This run uses the IHP SG13G2 PDK with a modified .lib file. The gates' delay, capacitance and power values were changed, so the results differ from those of the original IHP SG13G2. The other PDK files (.lef, .gds, wire RC) are unchanged.

### config.mk
export PLATFORM = ihp-sg13g2
export DESIGN_NAME = updown_counter8
export DESIGN_NICKNAME = d
export VERILOG_FILES = /design/src/rtl/updown_counter8.sv
export SDC_FILE = /design/constraint.sdc
export NUM_CORES = 1
export LEC_CHECK = 0
export ABC_AREA = 0
export BUFFER_PORTS_ARGS = -buffer_cell sg13g2_buf_4
export CAP_MARGIN = 40
export CORE_UTILIZATION = 46
export CTS_CLUSTER_SIZE = 5
export DETAILED_ROUTE_END_ITERATION = 10
export LIB_FILES = /design/modified/sg13g2_stdcell_typ_1p20V_25C.lib
export PLACE_DENSITY = 0.7
export REMOVE_ABC_BUFFERS = 1
export SETUP_SLACK_MARGIN = 0.1
export SLEW_MARGIN = 10
export SYNTH_ARGS = -nofsm -noshare
export SYNTH_HDL_FRONTEND = slang
export SYNTH_SLANG_ARGS = --single-unit
### constraint.sdc
create_clock -name clk -period 1.5 [get_ports clk]
set_input_delay 0 -clock clk [delete_from_list [all_inputs] [get_ports clk]]
set_output_delay 0 -clock clk [all_outputs]
set_load 0.02 [all_outputs]
### src/rtl/updown_counter8.sv
// 8-bit up/down event counter clocked by clk, counting rising edges of an
// asynchronous slow tick. Direction and tick are synchronized; supports load,
// enable and wrap/saturate behaviour at the bounds with a terminal-count pulse.
module updown_counter8 #(
    parameter int unsigned WIDTH       = 8,
    parameter int unsigned SYNC_STAGES = 2
) (
    input  logic             clk,
    input  logic             rst_n,
    input  logic             tick_in,
    input  logic             up_dn,
    input  logic             en,
    input  logic             load,
    input  logic [WIDTH-1:0] load_val,
    input  logic             sat_mode,
    output logic [WIDTH-1:0] count,
    output logic             tc,
    output logic             dir_o
);

    localparam logic [WIDTH-1:0] MaxCount = {WIDTH{1'b1}};
    localparam logic [WIDTH-1:0] One      = WIDTH'(1);

    logic [SYNC_STAGES-1:0] tick_sync_q;
    logic [SYNC_STAGES-1:0] dir_sync_q;
    logic                   tick_d_q;
    logic                   tick_s;
    logic                   tick_evt;
    logic                   dir_s;

    logic [WIDTH-1:0]       count_q;
    logic [WIDTH-1:0]       count_d;
    logic                   tc_q;
    logic                   tc_d;

    assign tick_s   = tick_sync_q[SYNC_STAGES-1];
    assign dir_s    = dir_sync_q[SYNC_STAGES-1];
    assign tick_evt = tick_s & ~tick_d_q;

    // Synchronizers and edge-delay flop; preset to 1 so a tick_in held high
    // across reset release does not look like a rising edge.
    always_ff @(posedge clk) begin
        if (!rst_n) begin
            tick_sync_q <= '1;
            dir_sync_q  <= '1;
            tick_d_q    <= 1'b1;
        end else begin
            tick_sync_q <= {tick_sync_q[SYNC_STAGES-2:0], tick_in};
            dir_sync_q  <= {dir_sync_q[SYNC_STAGES-2:0], up_dn};
            tick_d_q    <= tick_s;
        end
    end

    // Next count: load wins over a counted event; tc flags events taken at a bound.
    always_comb begin
        count_d = count_q;
        tc_d    = 1'b0;
        if (load) begin
            count_d = load_val;
        end else if (en && tick_evt) begin
            if (dir_s) begin
                if (count_q == MaxCount) begin
                    tc_d    = 1'b1;
                    count_d = sat_mode ? MaxCount : '0;
                end else begin
                    count_d = count_q + One;
                end
            end else begin
                if (count_q == '0) begin
                    tc_d    = 1'b1;
                    count_d = sat_mode ? '0 : MaxCount;
                end else begin
                    count_d = count_q - One;
                end
            end
        end
    end

    // Count and terminal-count registers.
    always_ff @(posedge clk) begin
        if (!rst_n) begin
            count_q <= '0;
            tc_q    <= 1'b0;
        end else begin
            count_q <= count_d;
            tc_q    <= tc_d;
        end
    end

    assign count = count_q;
    assign tc    = tc_q;
    assign dir_o = dir_s;

endmodule

### ihp-sg13g2_excerpts/config.mk
# From ihp-sg13g2/config.mk (excerpt)
# The design's config.mk overrides what is set with ?=.
export DONT_USE_CELLS += \
sg13g2_lgcp_1 \
sg13g2_sighold \
sg13g2_slgcp_1 \
sg13g2_dfrbp_2
export IO_PLACER_V ?= Metal2
export IO_PLACER_H ?= Metal3
export CORE_MARGIN ?= 17.5
export PLACE_DENSITY ?= 0.65
export MIN_ROUTING_LAYER    ?= Metal2
export MAX_ROUTING_LAYER    ?= Metal5
### ihp-sg13g2_excerpts/tech.lef
# From ihp-sg13g2/lef/sg13g2_tech.lef (excerpt)
LAYER Metal1
  TYPE ROUTING ;
  DIRECTION HORIZONTAL ;
  PITCH 0.42 ;
  WIDTH 0.16 ;
END Metal1
LAYER Metal2
  TYPE ROUTING ;
  DIRECTION VERTICAL ;
  PITCH 0.48 ;
  WIDTH 0.20 ;
END Metal2
LAYER Metal3
  TYPE ROUTING ;
  DIRECTION HORIZONTAL ;
  PITCH 0.42 ;
  WIDTH 0.20 ;
END Metal3
LAYER Metal4
  TYPE ROUTING ;
  DIRECTION VERTICAL ;
  PITCH 0.48 ;
  WIDTH 0.20 ;
END Metal4
LAYER Metal5
  TYPE ROUTING ;
  DIRECTION HORIZONTAL ;
  PITCH 0.42 ;
  WIDTH 0.20 ;
END Metal5
# From ihp-sg13g2/lef/sg13g2_stdcell.lef (excerpt)
SITE CoreSite
  CLASS CORE ;
  SIZE 0.48 BY 3.78 ;
END CoreSite
### ihp-sg13g2_excerpts/setRC.tcl
# From ihp-sg13g2/setRC.tcl (excerpt)
# Resistance in kohm and capacitance in pF, per um of wire. Final timing uses extracted values instead.
set_layer_rc -layer Metal2 -resistance 2.53519E-03 -capacitance 1.69121E-04
set_layer_rc -layer Metal3 -resistance 1.54329E-03 -capacitance 1.82832E-04
set_layer_rc -layer Metal4 -resistance 6.31424E-04 -capacitance 1.66454E-04
set_layer_rc -layer Metal5 -resistance 6.84051E-04 -capacitance 8.57431E-05
set_wire_rc -signal -resistance 2.07259E-03 -capacitance 1.73072E-04
set_wire_rc -clock -resistance 2.48603E-03 -capacitance 1.44812E-04
### ihp-sg13g2_excerpts/modified/cells.lib
/* Modified .lib (not the original IHP SG13G2 values) */
/* Excerpt of the modified library that the flow read. It holds, for a selection of cell families,
   the type with the most total area after synthesis of the first run. It also covers part of the
   worst setup path after synthesis of the first run. Some of that path's arcs have their delay
   table, with only the index points near the path's slews and loads. Of an arc's conditions, only
   those that set its delay on the path are kept. The other tables are samples, cut to their first
   index points. Everything else is left out. */
/* /design/modified/sg13g2_stdcell_typ_1p20V_25C.lib (modified) */
library (sg13g2_stdcell_typ_1p20V_25C) {
  delay_model : table_lookup;
  capacitive_load_unit (1,pf);
  leakage_power_unit : "1pW";
  time_unit : "1ns";
  voltage_unit : "1V";
  input_threshold_pct_fall : 50;
  input_threshold_pct_rise : 50;
  nom_voltage : 1.2;
  output_threshold_pct_fall : 50;
  output_threshold_pct_rise : 50;
  slew_lower_threshold_pct_fall : 20;
  slew_lower_threshold_pct_rise : 20;
  slew_upper_threshold_pct_fall : 80;
  slew_upper_threshold_pct_rise : 80;
  power_lut_template (POWER_7x7ds1) {
    variable_1 : input_transition_time;
    variable_2 : total_output_net_capacitance;
  }
  lu_table_template (TIMING_DELAY_7x7ds1) {
    variable_1 : input_net_transition;
    variable_2 : total_output_net_capacitance;
  }
  power_lut_template (passive_POWER_7x1ds1) {
    variable_1 : input_transition_time;
  }
  cell (sg13g2_a21oi_1) {
    area : 9.072;
    cell_leakage_power : 46.9356;
    pin (Y) {
      direction : "output";
      function : "!((A1*A2)+B1)";
      internal_power () {
        related_pin : "B1";
        rise_power (POWER_7x7ds1) {
          index_1 ("0.0186, 0.0966");
          index_2 ("0.001, 0.0234, 0.039");
          values ( \
            "0.00222683, 0.00267113, 0.00263014", \
            "0.0021678, 0.00242401, 0.0024717" \
          );
        }
      }
    }
    pin (A1) {
      direction : "input";
      capacitance : 0.00319476;
    }
    pin (A2) {
      direction : "input";
      capacitance : 0.00323246;
    }
    pin (B1) {
      direction : "input";
      capacitance : 0.00305099;
    }
  }
  cell (sg13g2_a221oi_1) {
    area : 14.5152;
    pin (Y) {
      direction : "output";
      function : "!((A1*A2)+(B1*B2)+C1)";
      timing () {
        related_pin : "B2";
        timing_sense : negative_unate;
        timing_type : combinational;
        when : "(A1 * !A2 * B1 * !C1)";
        cell_fall (TIMING_DELAY_7x7ds1) {
          index_1 ("0.0966, 0.174");
          index_2 ("0.001, 0.0234, 0.039");
          values ( \
            "0.0880075, 0.200332, 0.271719", \
            "0.110468, 0.236199, 0.310263" \
          );
        }
      }
    }
    pin (A1) {
      direction : "input";
      capacitance : 0.00314454;
    }
    pin (A2) {
      direction : "input";
      capacitance : 0.00318262;
    }
    pin (B1) {
      direction : "input";
      capacitance : 0.0031;
    }
    pin (B2) {
      direction : "input";
      capacitance : 0.00320183;
    }
    pin (C1) {
      direction : "input";
      capacitance : 0.00302725;
    }
  }
  cell (sg13g2_and2_1) {
    area : 9.072;
    cell_leakage_power : 50.9157;
    pin (X) {
      direction : "output";
      function : "(A*B)";
      timing () {
        related_pin : "A";
        timing_sense : positive_unate;
        timing_type : combinational;
        cell_rise (TIMING_DELAY_7x7ds1) {
          index_1 ("0.0186, 0.0966");
          index_2 ("0.001, 0.0234, 0.039");
          values ( \
            "0.08022, 0.163449, 0.21633", \
            "0.11917, 0.203576, 0.256365" \
          );
        }
      }
    }
    pin (A) {
      direction : "input";
      capacitance : 0.00340703;
    }
    pin (B) {
      direction : "input";
      capacitance : 0.0033984;
    }
  }
  cell (sg13g2_buf_1) {
    area : 7.2576;
    cell_leakage_power : 65.087;
    pin (X) {
      direction : "output";
      function : "A";
      timing () {
        related_pin : "A";
        timing_sense : positive_unate;
        timing_type : combinational;
        cell_rise (TIMING_DELAY_7x7ds1) {
          index_1 ("0.0186, 0.0966, 0.174");
          index_2 ("0.001, 0.0234");
          values ( \
            "0.0591441, 0.137225", \
            "0.0987394, 0.177581", \
            "0.123508, 0.203227" \
          );
        }
      }
    }
    pin (A) {
      direction : "input";
      capacitance : 0.00262553;
    }
  }
  cell (sg13g2_dfrbpq_1) {
    area : 48.9888;
    cell_leakage_power : 296.099;
    pin (Q) {
      direction : "output";
      function : "IQ";
      timing () {
        related_pin : "CLK";
        timing_sense : non_unate;
        timing_type : rising_edge;
        cell_rise (TIMING_DELAY_7x7ds1) {
          index_1 ("0.0186, 0.0966, 0.174");
          index_2 ("0.039, 0.0648, 0.108");
          values ( \
            "0.344334, 0.437765, 0.593169", \
            "0.394074, 0.48704, 0.642547", \
            "0.427272, 0.520224, 0.675683" \
          );
        }
      }
    }
    pin (CLK) {
      direction : "input";
      capacitance : 0.0034344;
      internal_power () {
        rise_power (passive_POWER_7x1ds1) {
          index_1 ("0.0186, 0.0966, 0.174");
          values ( \
            "0.0124829, 0.0120464, 0.0120762" \
          );
        }
      }
    }
    pin (D) {
      direction : "input";
      capacitance : 0.00176033;
    }
    pin (RESET_B) {
      direction : "input";
      capacitance : 0.00630746;
    }
    ff (IQ,IQN) {
      clear : "RESET_B'";
      clocked_on : "CLK";
      next_state : "D";
    }
  }
  cell (sg13g2_inv_1) {
    area : 5.4432;
    cell_leakage_power : 37.1719;
    pin (Y) {
      direction : "output";
      function : "!(A)";
      timing () {
        related_pin : "A";
        timing_sense : negative_unate;
        timing_type : combinational;
        cell_rise (TIMING_DELAY_7x7ds1) {
          index_1 ("0.0186, 0.0966");
          index_2 ("0.001, 0.0234, 0.039");
          values ( \
            "0.0162461, 0.0670686, 0.101228", \
            "0.0314684, 0.100629, 0.13615" \
          );
        }
      }
    }
    pin (A) {
      direction : "input";
      capacitance : 0.00369901;
    }
  }
  cell (sg13g2_nand2_1) {
    area : 7.2576;
    cell_leakage_power : 60.1217;
    pin (Y) {
      direction : "output";
      function : "!(A*B)";
    }
    pin (A) {
      direction : "input";
      capacitance : 0.00305909;
    }
    pin (B) {
      direction : "input";
      capacitance : 0.00315681;
    }
  }
  cell (sg13g2_nand3_1) {
    area : 9.072;
    pin (Y) {
      direction : "output";
      function : "!(A*B*C)";
      timing () {
        related_pin : "C";
        timing_sense : negative_unate;
        timing_type : combinational;
        cell_fall (TIMING_DELAY_7x7ds1) {
          index_1 ("0.174, 0.3294");
          index_2 ("0.001, 0.0234, 0.039");
          values ( \
            "0.0799112, 0.200146, 0.275874", \
            "0.0985992, 0.236343, 0.316433" \
          );
        }
      }
    }
    pin (A) {
      direction : "input";
      capacitance : 0.00305256;
    }
    pin (B) {
      direction : "input";
      capacitance : 0.00319006;
    }
    pin (C) {
      direction : "input";
      capacitance : 0.00315792;
    }
  }
  cell (sg13g2_nand4_1) {
    area : 10.8864;
    pin (Y) {
      direction : "output";
      function : "!(A*B*C*D)";
      timing () {
        related_pin : "A";
        timing_sense : negative_unate;
        timing_type : combinational;
        cell_fall (TIMING_DELAY_7x7ds1) {
          index_1 ("0.174, 0.3294");
          index_2 ("0.001, 0.0234");
          values ( \
            "0.0813624, 0.242196", \
            "0.102452, 0.290259" \
          );
        }
      }
    }
    pin (A) {
      direction : "input";
      capacitance : 0.00304329;
    }
    pin (B) {
      direction : "input";
      capacitance : 0.00319096;
    }
    pin (C) {
      direction : "input";
      capacitance : 0.00321081;
    }
    pin (D) {
      direction : "input";
      capacitance : 0.0031793;
    }
  }
  cell (sg13g2_nor2_1) {
    area : 7.2576;
    cell_leakage_power : 32.3402;
    pin (Y) {
      direction : "output";
      function : "!(A+B)";
      internal_power () {
        related_pin : "B";
        rise_power (POWER_7x7ds1) {
          index_1 ("0.0186, 0.0966, 0.174");
          index_2 ("0.001, 0.0234");
          values ( \
            "0.00193233, 0.00229375", \
            "0.00186016, 0.00207464", \
            "0.00199346, 0.0020555" \
          );
        }
      }
    }
    pin (A) {
      direction : "input";
      capacitance : 0.0035576;
    }
    pin (B) {
      direction : "input";
      capacitance : 0.0034153;
    }
  }
  cell (sg13g2_nor3_2) {
    area : 16.3296;
    pin (Y) {
      direction : "output";
      function : "!(A+B+C)";
      timing () {
        related_pin : "C";
        timing_sense : negative_unate;
        timing_type : combinational;
        cell_rise (TIMING_DELAY_7x7ds1) {
          index_1 ("0.0966, 0.174, 0.3294");
          index_2 ("0.001, 0.0468");
          values ( \
            "0.0681369, 0.277182", \
            "0.0821153, 0.307179", \
            "0.10132, 0.365352" \
          );
        }
      }
    }
    pin (A) {
      direction : "input";
      capacitance : 0.00673884;
    }
    pin (B) {
      direction : "input";
      capacitance : 0.00672961;
    }
    pin (C) {
      direction : "input";
      capacitance : 0.00651906;
    }
  }
  cell (sg13g2_o21ai_1) {
    area : 9.072;
    cell_leakage_power : 96.2464;
    pin (Y) {
      direction : "output";
      function : "!((A1+A2)*B1)";
      timing () {
        related_pin : "A2";
        timing_sense : negative_unate;
        timing_type : combinational;
        cell_rise (TIMING_DELAY_7x7ds1) {
          index_1 ("0.0186, 0.0966");
          index_2 ("0.001, 0.0234");
          values ( \
            "0.0754441, 0.27911", \
            "0.113388, 0.32507" \
          );
        }
      }
    }
    pin (A1) {
      direction : "input";
      capacitance : 0.00296696;
    }
    pin (A2) {
      direction : "input";
      capacitance : 0.00293973;
    }
    pin (B1) {
      direction : "input";
      capacitance : 0.00282447;
    }
  }
  cell (sg13g2_or3_2) {
    area : 14.5152;
    cell_leakage_power : 73.2655;
    pin (X) {
      direction : "output";
      function : "(A+B+C)";
      timing () {
        related_pin : "A";
        timing_sense : positive_unate;
        timing_type : combinational;
        cell_rise (TIMING_DELAY_7x7ds1) {
          index_1 ("0.0186, 0.0966");
          index_2 ("0.001, 0.0468");
          values ( \
            "0.0744687, 0.148126", \
            "0.118245, 0.192609" \
          );
        }
      }
    }
    pin (A) {
      direction : "input";
      capacitance : 0.00323211;
    }
    pin (B) {
      direction : "input";
      capacitance : 0.00315192;
    }
    pin (C) {
      direction : "input";
      capacitance : 0.00299589;
    }
  }
  cell (sg13g2_tiehi) {
    area : 7.2576;
    cell_leakage_power : 20.9038;
    pin (L_HI) {
      direction : "output";
      function : "1";
    }
  }
  cell (sg13g2_xnor2_1) {
    area : 14.5152;
    cell_leakage_power : 75.9591;
    pin (Y) {
      direction : "output";
      function : "!(A^B)";
      timing () {
        related_pin : "A";
        timing_sense : non_unate;
        timing_type : combinational;
        cell_rise (TIMING_DELAY_7x7ds1) {
          index_1 ("0.0186, 0.0966, 0.174");
          index_2 ("0.001, 0.0234");
          values ( \
            "0.0641874, 0.21997", \
            "0.0966866, 0.257928", \
            "0.116876, 0.290713" \
          );
        }
      }
    }
    pin (A) {
      direction : "input";
      capacitance : 0.00505961;
    }
    pin (B) {
      direction : "input";
      capacitance : 0.00457948;
    }
  }
}
Results with the modified .lib:
## Yosys cells after proc, flatten, opt, wreduce, memory -nomap -nowiden

Cells that the tools add are included.

- Register bits after elaboration: 14
- Bits of input ports: 15

- $add $sub $neg: 2
- Equality and inequality tests: 1
- Muxes and demuxes: 10
- Bitwise operators: 4
- Reduce and logical (&&, ||, !) cells: 4

Operators with widths:

| cell | number |
|---|---|
| 8-bit two-way mux | 7 |
| 8-bit by 1-bit adder with 8-bit output, second input constant | 1 |
| 8-bit equality test, second input constant | 1 |
| 8-bit zero test | 1 |
| 8-bit by 1-bit subtractor with 8-bit output, second input constant | 1 |
| 1-bit two-way mux | 3 |
| 1-bit NOT | 3 |
| 3-bit OR reduction | 1 |
| 2-bit nonzero test | 1 |
| 1-bit bitwise AND | 1 |
| 1-bit logical AND | 1 |

## Depth between registers and ports, before layout

Gate-level depths: netlist of the first run.

- Depth after elaboration: 5
- Gate-level depth with buffers: 6

## Worst setup path after synthesis of the first run

No wires, ideal clock.

- Kind: register to register
- Start: register count_q[0], in the netlist count[0]
- End: register count_q[7], in the netlist count[7]
- Arrival: 1.171 ns
- Path slack: 0.150 ns
- Stages on the path, launching flop included: 6
- Cell sequence: dfrbpq_1 -> nand4_1 -> nor3_2 -> nand3_1 -> o21ai_1 -> a221oi_1

- Cells in the longest elaborated chain, start to end: 5
- Elaborated cells on any way between the ends: 9
- Classes of those cells: add/sub: 2; eq/ne: 1; mux: 5; reduce/logical: 1

Ends and longest elaborated chain:

| what | RTL line | source |
|---|---|---|
| start, declared | 31 | `logic [WIDTH-1:0] count_q;` |
| start signal, assigned | 85 | `count_q <= count_d;` |
| 8-bit by 1-bit subtractor with 8-bit output (tied with other cells) | 73 | `count_d = count_q - One;` |
| 8-bit two-way mux, on equally long branches | 69, 62 |  |
| 8-bit two-way mux * | 61 | `if (dir_s) begin` |
| 8-bit two-way mux * | 60 | `end else if (en && tick_evt) begin` |
| 8-bit two-way mux * | 58 | `if (load) begin` |

Every way passes the cells marked *; elsewhere a longest branch is shown, timed or not. The select of a mux whose other input is x is not followed.
A chain may end at the register's enable or synchronous reset.

## Final worst setup path of the first run

Same ends and word-level chain as after synthesis.

## The excerpt's cells in the synthesized netlist of the first run

Cells by type:

| cell type | number | area (um^2) |
|---|---|---|
| dfrbpq_1 | 14 | 685.8 |
| a21oi_1 | 16 | 145.2 |
| nor2_1 | 12 | 87.1 |
| o21ai_1 | 9 | 81.6 |
| nand2_1 | 9 | 65.3 |
| a221oi_1 | 4 | 58.1 |
| nand3_1 | 6 | 54.4 |
| inv_1 | 7 | 38.1 |
| buf_1 | 4 | 29.0 |
| or3_2 | 2 | 29.0 |
| xnor2_1 | 2 | 29.0 |
| and2_1 | 2 | 18.1 |
| nor3_2 | 1 | 16.3 |
| nand4_1 | 1 | 10.9 |
| tiehi | 1 | 7.3 |
| other types (14) | 38 | 429.6 |
| all cells | 128 | 1785.0 |

## Worst setup path after synthesis of the first run, arc by arc

No wires, ideal clock.

- Kind: register to register
- Launch clock arrival: 0.0000 ns

Arcs:

| cell type | pins | transitions | input transition (ns) | fanout | load (pF) | arc delay (ns) | arrival at the output (ns) |
|---|---|---|---|---|---|---|---|
| dfrbpq_1 | CLK to Q | rise to rise | 0.0000 | 10 | 0.0503 | 0.3735 | 0.3735 |
| nand4_1 | A to Y | rise to fall | 0.2742 | 6 | 0.0221 | 0.2626 | 0.6360 |
| nor3_2 | C to Y | fall to rise | 0.2385 | 7 | 0.0227 | 0.2042 | 0.8402 |
| nand3_1 | C to Y | rise to fall | 0.1966 | 2 | 0.0060 | 0.1100 | 0.9502 |
| o21ai_1 | A2 to Y | fall to rise | 0.0821 | 1 | 0.0033 | 0.1276 | 1.0779 |
| a221oi_1 | B2 to Y | rise to fall | 0.1004 | 1 | 0.0018 | 0.0930 | 1.1709 |

- Arrival: 1.1709 ns
- Data required time: 1.3205 ns
- Path slack: 0.1496 ns

Results with the modified .lib:
==> results of run 1 <==
timing repair:
action	in CTS	in global routing
pin swaps	3	5
hold endpoints to repair	6	1
setup buffers	10	9
hold buffers	5	1
gates cloned	0	0
setup endpoints to repair	1	6
resized for setup	3	6
placed cells by master (no fill, tap or decap), drive strengths merged:
master	netlist	layout
or3	3	3
and3	1	1
dlygate4sd3	0	6
nand2b	7	7
dfrbpq	14	14
nor4	3	3
a221oi	4	4
nor3	3	3
nand4	1	1
a21o	3	3
a21oi	16	16
nor2b	3	3
nand2	9	9
o21ai	9	9
nand3	6	6
or2	1	1
a22oi	10	10
or4	1	1
tiehi	1	14
inv	7	7
nor2	12	12
buf	7	62
nand3b	3	3
xnor2	2	2
and2	2	2
cells by family after synthesis:
family / count (synthesis)
compound gates: 42
xor+xnor: 2
buf+inv: 14
flops: 14
other cells: 1
simple gates: 55
layer usage:
layer,up-vias,global-route usage,wire length [um]
Metal1,609,-,-
Metal2,524,0.177,2170
Metal3,67,0.101,1830
Metal4,0,0.00318,334
Metal5,-,0,0
final timing paths:
check / startpoint / end / slack, ns / cells past startpoint
hold / removal: load_val[1] / count[1] / 0.03 / 3
hold reg to reg: tick_sync_q[0] / tick_sync_q[1] / 0.34 / 1
setup / recovery: count[0] / count[7] / 0.06 / 6
setup reg to reg: count[0] / count[7] / 0.06 / 6
where the power goes:
part	switching [mW]	internal, mW	total [mW]
sequential	0.0132	0.572	0.585
combinational	0.0844	0.0853	0.170
clock	0.0949	0.0451	0.140
worst max-delay path, stage by stage (launching register included):
cell and delay (ns):
dfrbpq_2 0.31, buf_1 0.12, nand4_1 0.14, nor3_2 0.19, buf_2 0.16, a22oi_1 0.09
a221oi_1 0.24
Yosys cell counts:
library cell / instances
buf_1: 4
nor4_2: 1
dfrbpq_1: 14
a21o_1: 3
nand4_1: 1
and2_1: 2
tiehi: 1
o21ai_1: 9
nor2_1: 12
a221oi_1: 4
buf_8: 1
inv_1: 7
nor3_1: 2
nor3_2: 1
or2_1: 1
xnor2_1: 2
nand2b_1: 7
or3_2: 2
nor4_1: 2
nand3_1: 6
nand2_1: 9
nand3b_1: 3
or3_1: 1
a22oi_1: 10
or4_2: 1
nor2b_1: 3
and3_1: 1
buf_2: 2
a21oi_1: 16
per-stage QoR:
step	instances	total power, mW	hold slack, ns
final	202	0.895	0.0348
after global routing	202	0.934	0.0161
after CTS	192	0.890	0.00762
after detailed placement	174	0.743	0.174
after global placement	174	0.740	0.174
after floorplan	134	0.671	0.0782
cell type report:
cell class / count / area, um2
fillers: 199 / 1180
multi-input cells: 99 / 994
repair buffers: 65 / 704
flip-flops and latches: 14 / 699
tie cells: 14 / 102
inverters: 7 / 38.1
clock buffers: 3 / 27.2
sequential cells by signal (all words and copies together) (netlist names):
signal / count
count: 8
dir_sync_q: 2
tc: 1
tick_d_q: 1
tick_sync_q: 2
==> flow_summary.json, run 1 <==
{
  "outcome": "completed",
  "synth.cell_area_mm2": 0.00179,
  "post-route-period-util": 0.959,
  "final_nets": 219,
  "grt-ovfl-total": 0,
  "synth_simple_gate_area_frac": 0.293,
  "dpl_cell_area_mm2": 0.00227,
  "fin_setup_tns_ns": 0,
  "grt_pass1_wl_mm": 7.13,
  "cts_tree": "done",
  "period_needed_ns": 1.44,
  "rsz0062_at_grt": "yes",
  "ys_types": 29,
  "synth-seq-cells": 14,
  "powerDensity_mw_per_mm2": 349,
  "slew_headroom": 0.908,
  "synth_top_area_share": 0.384,
  "ant_nets": 0,
  "synthXorXnorAreaFrac": 0.0163,
  "stdcell_area_mm2": 0.00256,
  "finalWirelength_mm": 4.33,
  "worst_ep_required_time_ns": 1.53,
  "hpwlAfterDp_mm": 3.19,
  "pre_cts_ws_ns": 0.0706,
  "arrival_ns": 1.47,
  "path_class": "reg -> reg",
  "max_freq_ghz": 0.695,
  "synth_warnings": 1,
  "diodes": 0,
  "vias_per_cell": 5.94,
  "synth_comb_area_leader": "simple AND/OR/NAND/NOR gates",
  "muxShareOfSynthArea": 0,
  "hp-class": "in -> reg",
  "antenna_found_initial": 0,
  "grt_max_degree": 9,
  "cap_viol_max_count": 0,
  "leakagePower_nw": 38.9,
  "cp-start-kind": "register",
  "dr_total_vias": 1200,
  "hold_viol": 0,
  "cp_max_fo": 5,
  "wl_per_cell_um": 21.4,
  "drc_errors": 0,
  "synth_area_leader_cell": "dfrbpq_1",
  "worst_setup_path_end_kind": "register",
  "cts.sinks": 14,
  "avgSynthCellArea_um2": 13.9,
  "synth_area_leaders": "dfrbpq_1, a21oi_1, a22oi_1, nor2_1, o21ai_1",
  "grt_pass1_vias": 1167,
  "drt_first_pass_iters": 4,
  "h-tree-depth": 1,
  "row_count": 16,
  "core_mm2": 0.00374,
  "clkLatencyLatePin_ns": 0.23,
  "slew_violations": 0,
  "cts_buffer_depth": 2,
  "synth_seq_area_share": 0.384,
  "die_w_um": 97.3,
  "io_pins": 25,
  "drive_gt1_frac": 0.208,
  "fp.dieH_um": 97.3,
  "synth_compound_area_frac": 0.242,
  "root_buffer": "buf_2",
  "gp_congestion": 0.469,
  "fin_ws_ns": 0.0621,
  "syn_to_final_growth_pct": 43.6,
  "drv_fanout": 0,
  "numCtsBuffers": 3,
  "clk_pin_slew_worst_paths_ns": 0.12,
  "fin_skew_ns": 0.00458,
  "dieArea_mm2": 0.00947,
  "tap_cells": 0,
  "start_util": 0.477,
  "vdd_drop_max_mv": 4.88,
  "io_buffer_count": 24,
  "post-route-util": 0.685,
  "worstMarginPinSlew_ns": 0.231,
  "synthCells": 128,
  "grt_use_total": 0.0678,
  "finalSetupViolCount": 0,
  "drt_iter0_drc": 151
}
No activity file was read; power rests on OpenSTA's default activity.
==> run 2, diff against run 1 <==
--- a/config.mk
+++ b/config.mk
@@ -7,7 +7,7 @@
 export LEC_CHECK = 0
 export ABC_AREA = 0
 export BUFFER_PORTS_ARGS = -buffer_cell sg13g2_buf_4
-export CAP_MARGIN = 40
+export CAP_MARGIN = 20
 export CORE_UTILIZATION = 46
 export CTS_CLUSTER_SIZE = 5
 export DETAILED_ROUTE_END_ITERATION = 10
==> constraint.sdc (replaced) <==
create_clock -name clk -period 1.45 [get_ports clk]
set_input_delay 0 -clock clk [delete_from_list [all_inputs] [get_ports clk]]
set_output_delay 0 -clock clk [all_outputs]
set_load 0.02 [all_outputs]
Results with the modified .lib:
==> run 2 against run 1 <==
Sequential cell count unchanged; fmax is 11% higher; final cell count decreased by 5.0%; die area unchanged; worst hold slack about the same; largest cell class unchanged.
==> flow_summary.json, run 2 (same netlist as run 1, synthesis figures left out) <==
{
  "r2r_start": "count[0]",
  "die_w_um": 97.3,
  "rr_worst_depth": 4,
  "core_mm2": 0.00374,
  "fp.dieH_um": 97.3,
  "grt-ovfl-total": 0,
  "worstMarginPinSlew_ns": 0.227,
  "min_from": "load_val[0]",
  "power.switching_mw": 0.186,
  "drt_first_pass_iters": 4,
  "final_nets": 209,
  "reg2reg_slack_ns": 0.16,
  "tap_cells": 0,
  "startpoint": "count[0]",
  "post-route-period-util": 0.890,
  "final_cell_mix": "buf_1, buf_4, a21oi_1",
  "gp_congestion": 0.471,
  "final_common_cell": "buf_1",
  "hp-class": "in -> reg",
  "syn_to_final_growth_pct": 37.8,
  "clk_pin_slew_worst_paths_ns": 0.11,
  "fin_skew_ns": 0.00116,
  "antenna_found_initial": 0,
  "arrival_ns": 1.34,
  "hpwlAfterDp_mm": 3.18,
  "grt_pass1_wl_mm": 6.68,
  "finalWirelength_mm": 4.04,
  "period_needed_ns": 1.29,
  "max_freq_ghz": 0.775,
  "io_buffer_count": 24,
  "drive_gt1_frac": 0.208,
  "multi_input_area_um2": 983,
  "clkLatencyLatePin_ns": 0.22,
  "leakagePower_nw": 41.5,
  "rsz0062_at_grt": "yes",
  "cp_max_fo": 6,
  "path_class": "reg -> reg",
  "dieArea_mm2": 0.00947,
  "holdPathEnd": "count[0]",
  "clkPwrFrac": 0.148,
  "worst_ep_required_time_ns": 1.50,
  "cp-start-kind": "register",
  "io_pins": 25,
  "fin_setup_tns_ns": 0,
  "p_comb_frac": 0.184,
  "ant_nets": 0,
  "p_int_mw": 0.723,
  "numCtsBuffers": 3,
  "n_fill_cell": 191,
  "largest_reg_flops": 8,
  "cap_viol_max_count": 0,
  "worst_setup_path_end_kind": "register",
  "drv_fanout": 0,
  "p_sw_frac": 0.204,
  "hold_viol": 0,
  "grt_use_total": 0.0630,
  "cts.sinks": 14,
  "powerDensity_mw_per_mm2": 369,
  "post-route-util": 0.657,
  "vdd_drop_max_mv": 3.51,
  "outcome": "completed",
  "grt_max_degree": 9,
  "grt_pass1_vias": 1132,
  "cts_buffer_depth": 2,
  "power_frac_seq": 0.668,
  "dr_total_vias": 1118,
  "finalSetupViolCount": 0,
  "vias_per_cell": 5.82,
  "timing.rr.end": "count[7]",
  "wl_per_cell_um": 21.0,
  "root_buffer": "buf_2",
  "register_area_um2": 699,
  "drt_iter0_drc": 120,
  "whs_path_depth": 5,
  "diodes": 0,
  "row_count": 16,
  "cts_tree": "done",
  "slew_headroom": 0.910,
  "h-tree-depth": 1,
  "drc_errors": 0,
  "slew_violations": 0,
  "start_util": 0.477
}
## run 2: changes by cell type in the layout (fill, tap and decap cells not counted), sizes merged
cell,previous run,this run
dlygate4sd3,6,4
buf,62,54
## run 2: worst max-delay path, stage by stage, from the launching register on
cell and delay [ns]:
dfrbpq_2 0.31, or4_2 0.27, nor4_2 0.22, a22oi_1 0.13, a221oi_1 0.18
## run 2: through the flow
step | std cells | setup slack, ns | area, um2 | power [mW] | hold WS (ns)
5_1_grt | 192 | 0.0594 | 2460 | 0.948 | 0.0169
3_3_place_gp | 175 | 0.164 | 2280 | 0.767 | 0.175
6_report | 192 | 0.160 | 2460 | 0.909 | 0.0352
2_1_floorplan | 134 | 0.0894 | 1810 | 0.695 | 0.0782
3_5_place_dp | 175 | 0.0910 | 2280 | 0.770 | 0.174
4_1_cts | 184 | 0.107 | 2390 | 0.903 | 0.0223
## run 2: metal layers
| layer | routed length, um | global-route usage |
|---|---|---|
| Metal2 | 2100 | 0.172 |
| Metal3 | 1710 | 0.0914 |
| Metal5 | 0 | 0 |
| Metal4 | 230 | 0 |
## run 2: how the worst max path moves through the flow
stage                     to  slack (ns)  cells after the start
floorplan           count[7]        0.09                      5
detailed placement  count[7]        0.09                      5
CTS                 count[7]        0.11                      4
finish              count[7]        0.16                      4
global placement    count[7]        0.16                      5
global route        count[7]        0.06                      4
## run 2: power by group through the flow
stage | Sequential [mW] | Clock [mW] | Combinational [mW]
after floorplan | 0.630 | 0 | 0.0649
after global placement | 0.618 | 0 | 0.149
after detailed placement | 0.618 | 0 | 0.151
after CTS | 0.603 | 0.141 | 0.159
after global routing | 0.607 | 0.157 | 0.184
final | 0.607 | 0.134 | 0.167
## run 2: final cells by class
| cell class | count | share of cell area |
|---|---|---|
| repair buffers | 55 | 0.249 |
| tie cells | 14 | 0.0413 |
| multi-input cells | 99 | 0.400 |
| inverters | 7 | 0.0155 |
| flip-flops and latches | 14 | 0.284 |
| clock buffers | 3 | 0.0111 |
## run 2: what timing repair did
action | in CTS | in global routing
endpoints found under the setup margin | 1 | 6
setup buffers | 2 | 8
resized for setup | 1 | 7
hold buffers | 4 | 0
endpoints found under the hold margin | 6 | 0
pin swaps | 1 | 3
==> run 3, diff against run 2 <==
--- a/config.mk
+++ b/config.mk
@@ -11,6 +11,7 @@
 export CORE_UTILIZATION = 46
 export CTS_CLUSTER_SIZE = 5
 export DETAILED_ROUTE_END_ITERATION = 10
+export HOLD_SLACK_MARGIN = 0.08
 export LIB_FILES = /design/modified/sg13g2_stdcell_typ_1p20V_25C.lib
 export PLACE_DENSITY = 0.7
 export REMOVE_ABC_BUFFERS = 1
Results with the modified .lib:
==> run 3 against run 2 <==
Final area is 5.2% higher; clock skew is 0.00056 ns lower; non-clock buffer count is 8 higher; routed wire length is 1.9% higher; utilization is 3.4 points higher; die area stayed put; largest cell class unchanged.
==> flow_summary.json, run 3 (same netlist as run 1, synthesis figures left out) <==
{
  "whs_ns": 0.110,
  "finalSetupViolCount": 0,
  "grt-ovfl-total": 0,
  "powerDensity_mw_per_mm2": 357,
  "drv_fanout": 0,
  "hp-class": "in -> reg",
  "io_buffer_count": 24,
  "rsz0062_at_grt": "yes",
  "n_fill_cell": 181,
  "slew_violations": 0,
  "gp_congestion": 0.471,
  "startpoint": "count[1]",
  "vdd_drop_max_mv": 2.85,
  "max_freq_ghz": 0.776,
  "fin_ws_ns": 0.161,
  "start_util": 0.477,
  "io_pins": 25,
  "ant_nets": 0,
  "final_nets": 217,
  "rr_worst_depth": 4,
  "drt_first_pass_iters": 4,
  "period_needed_ns": 1.29,
  "diodes": 0,
  "grt_use_total": 0.0645,
  "hold_viol": 0,
  "clkLatencyLatePin_ns": 0.22,
  "final_cell_mix": "buf_1, buf_4, a21oi_1",
  "p_sw_frac": 0.203,
  "min_from": "sat_mode",
  "dr_total_vias": 1159,
  "grt_max_degree": 9,
  "worst_ep_required_time_ns": 1.50,
  "reg2reg_slack_ns": 0.16,
  "cts_tree": "done",
  "outcome": "completed",
  "post-route-period-util": 0.889,
  "clk_pin_slew_worst_paths_ns": 0.11,
  "slew_headroom": 0.909,
  "arrival_ns": 1.34,
  "dieArea_mm2": 0.00947,
  "drt_iter0_drc": 134,
  "holdPathEnd": "count[7]",
  "worstMarginPinSlew_ns": 0.227,
  "r2r_start": "count[1]",
  "die_w_um": 97.3,
  "hpwlAfterDp_mm": 3.18,
  "whs_path_depth": 3,
  "p_int_mw": 0.736,
  "fin_setup_tns_ns": 0,
  "drc_errors": 0,
  "cap_viol_max_count": 0,
  "worst_setup_path_end_kind": "register",
  "drive_gt1_frac": 0.195,
  "syn_to_final_growth_pct": 45.0,
  "power_frac_seq": 0.657,
  "fin_skew_ns": 0.000603,
  "antenna_found_initial": 0,
  "p_comb_frac": 0.198,
  "cp-start-kind": "register",
  "h-tree-depth": 1,
  "core_mm2": 0.00374,
  "grt_pass1_vias": 1151,
  "root_buffer": "buf_2",
  "finalWirelength_mm": 4.12,
  "largest_reg_flops": 8,
  "cp_max_fo": 5,
  "cts_buffer_depth": 2,
  "fp.dieH_um": 97.3,
  "power.switching_mw": 0.188,
  "pre_cts_ws_ns": 0.0910,
  "numCtsBuffers": 3,
  "tap_cells": 0,
  "timing.rr.end": "count[7]",
  "grt_pass1_wl_mm": 6.81,
  "cts.sinks": 14,
  "clkPwrFrac": 0.145,
  "vias_per_cell": 5.80,
  "final_common_cell": "buf_1",
  "row_count": 16,
  "leakagePower_nw": 40.2,
  "path_class": "reg -> reg",
  "wl_per_cell_um": 20.6
}
## run 3: cell count changes in the layout (fill, tap and decap cells not counted), sizes merged
| cell | change |
|---|---|
| dlygate4sd3 | +8 |
## run 3: worst max path at each step
| stage | end | slack (ns) | cells past startpoint |
|---|---|---|---|
| after floorplan | count[7] | 0.09 | 5 |
| after global placement | count[7] | 0.16 | 5 |
| after detailed placement | count[7] | 0.09 | 5 |
| after CTS | count[7] | 0.11 | 4 |
| after global routing | count[7] | 0.07 | 4 |
| final | count[7] | 0.16 | 4 |
## run 3: timing repair
action                                 in CTS  in global routing
cloned                                      0                  0
setup buffers                               2                  8
setup endpoints to repair                   1                  6
endpoints found under the hold margin      12                  0
hold buffers                               12                  0
pin swaps                                   1                  3
resized for setup                           1                  6
## run 3: power groups by stage
stage	clock, mW	combinational, mW	sequential, mW
after floorplan	0	0.0649	0.630
after global placement	0	0.149	0.618
after detailed placement	0	0.151	0.618
after CTS	0.141	0.174	0.603
after global routing	0.156	0.199	0.607
final	0.134	0.182	0.607
## run 3: per-stage QoR
stage | area (um2) | total power [mW] | util | std cells
6_report | 2590 | 0.923 | 0.691 | 200
5_1_grt | 2590 | 0.962 | 0.691 | 200
4_1_cts | 2520 | 0.918 | 0.673 | 192
3_5_place_dp | 2280 | 0.770 | 0.609 | 175
3_3_place_gp | 2280 | 0.767 | 0.609 | 175
2_1_floorplan | 1810 | 0.695 | - | 134
## run 3: area by class of cell
type,count,area [um2],area share
multi-input cells,99,983,0.380
repair buffers,63,740,0.286
flip-flops and latches,14,699,0.270
tie cells,14,102,0.0392
inverters,7,38.1,0.0147
clock buffers,3,27.2,0.0105
## run 3: routing by layer
layer	global-route usage	vias to the layer above	wire length [um]	share of wire
Metal5	0	-	0	0
Metal4	0	0	254	0.062
Metal3	0.0922	50	1700	0.41
Metal2	0.177	505	2170	0.53
Metal1	-	604	-	-
## run 3: critical path, stage by stage (launching register included)
cell,delay (ns)
dfrbpq_2,0.31
or4_2,0.27
nor4_2,0.22
a22oi_1,0.14
a221oi_1,0.18
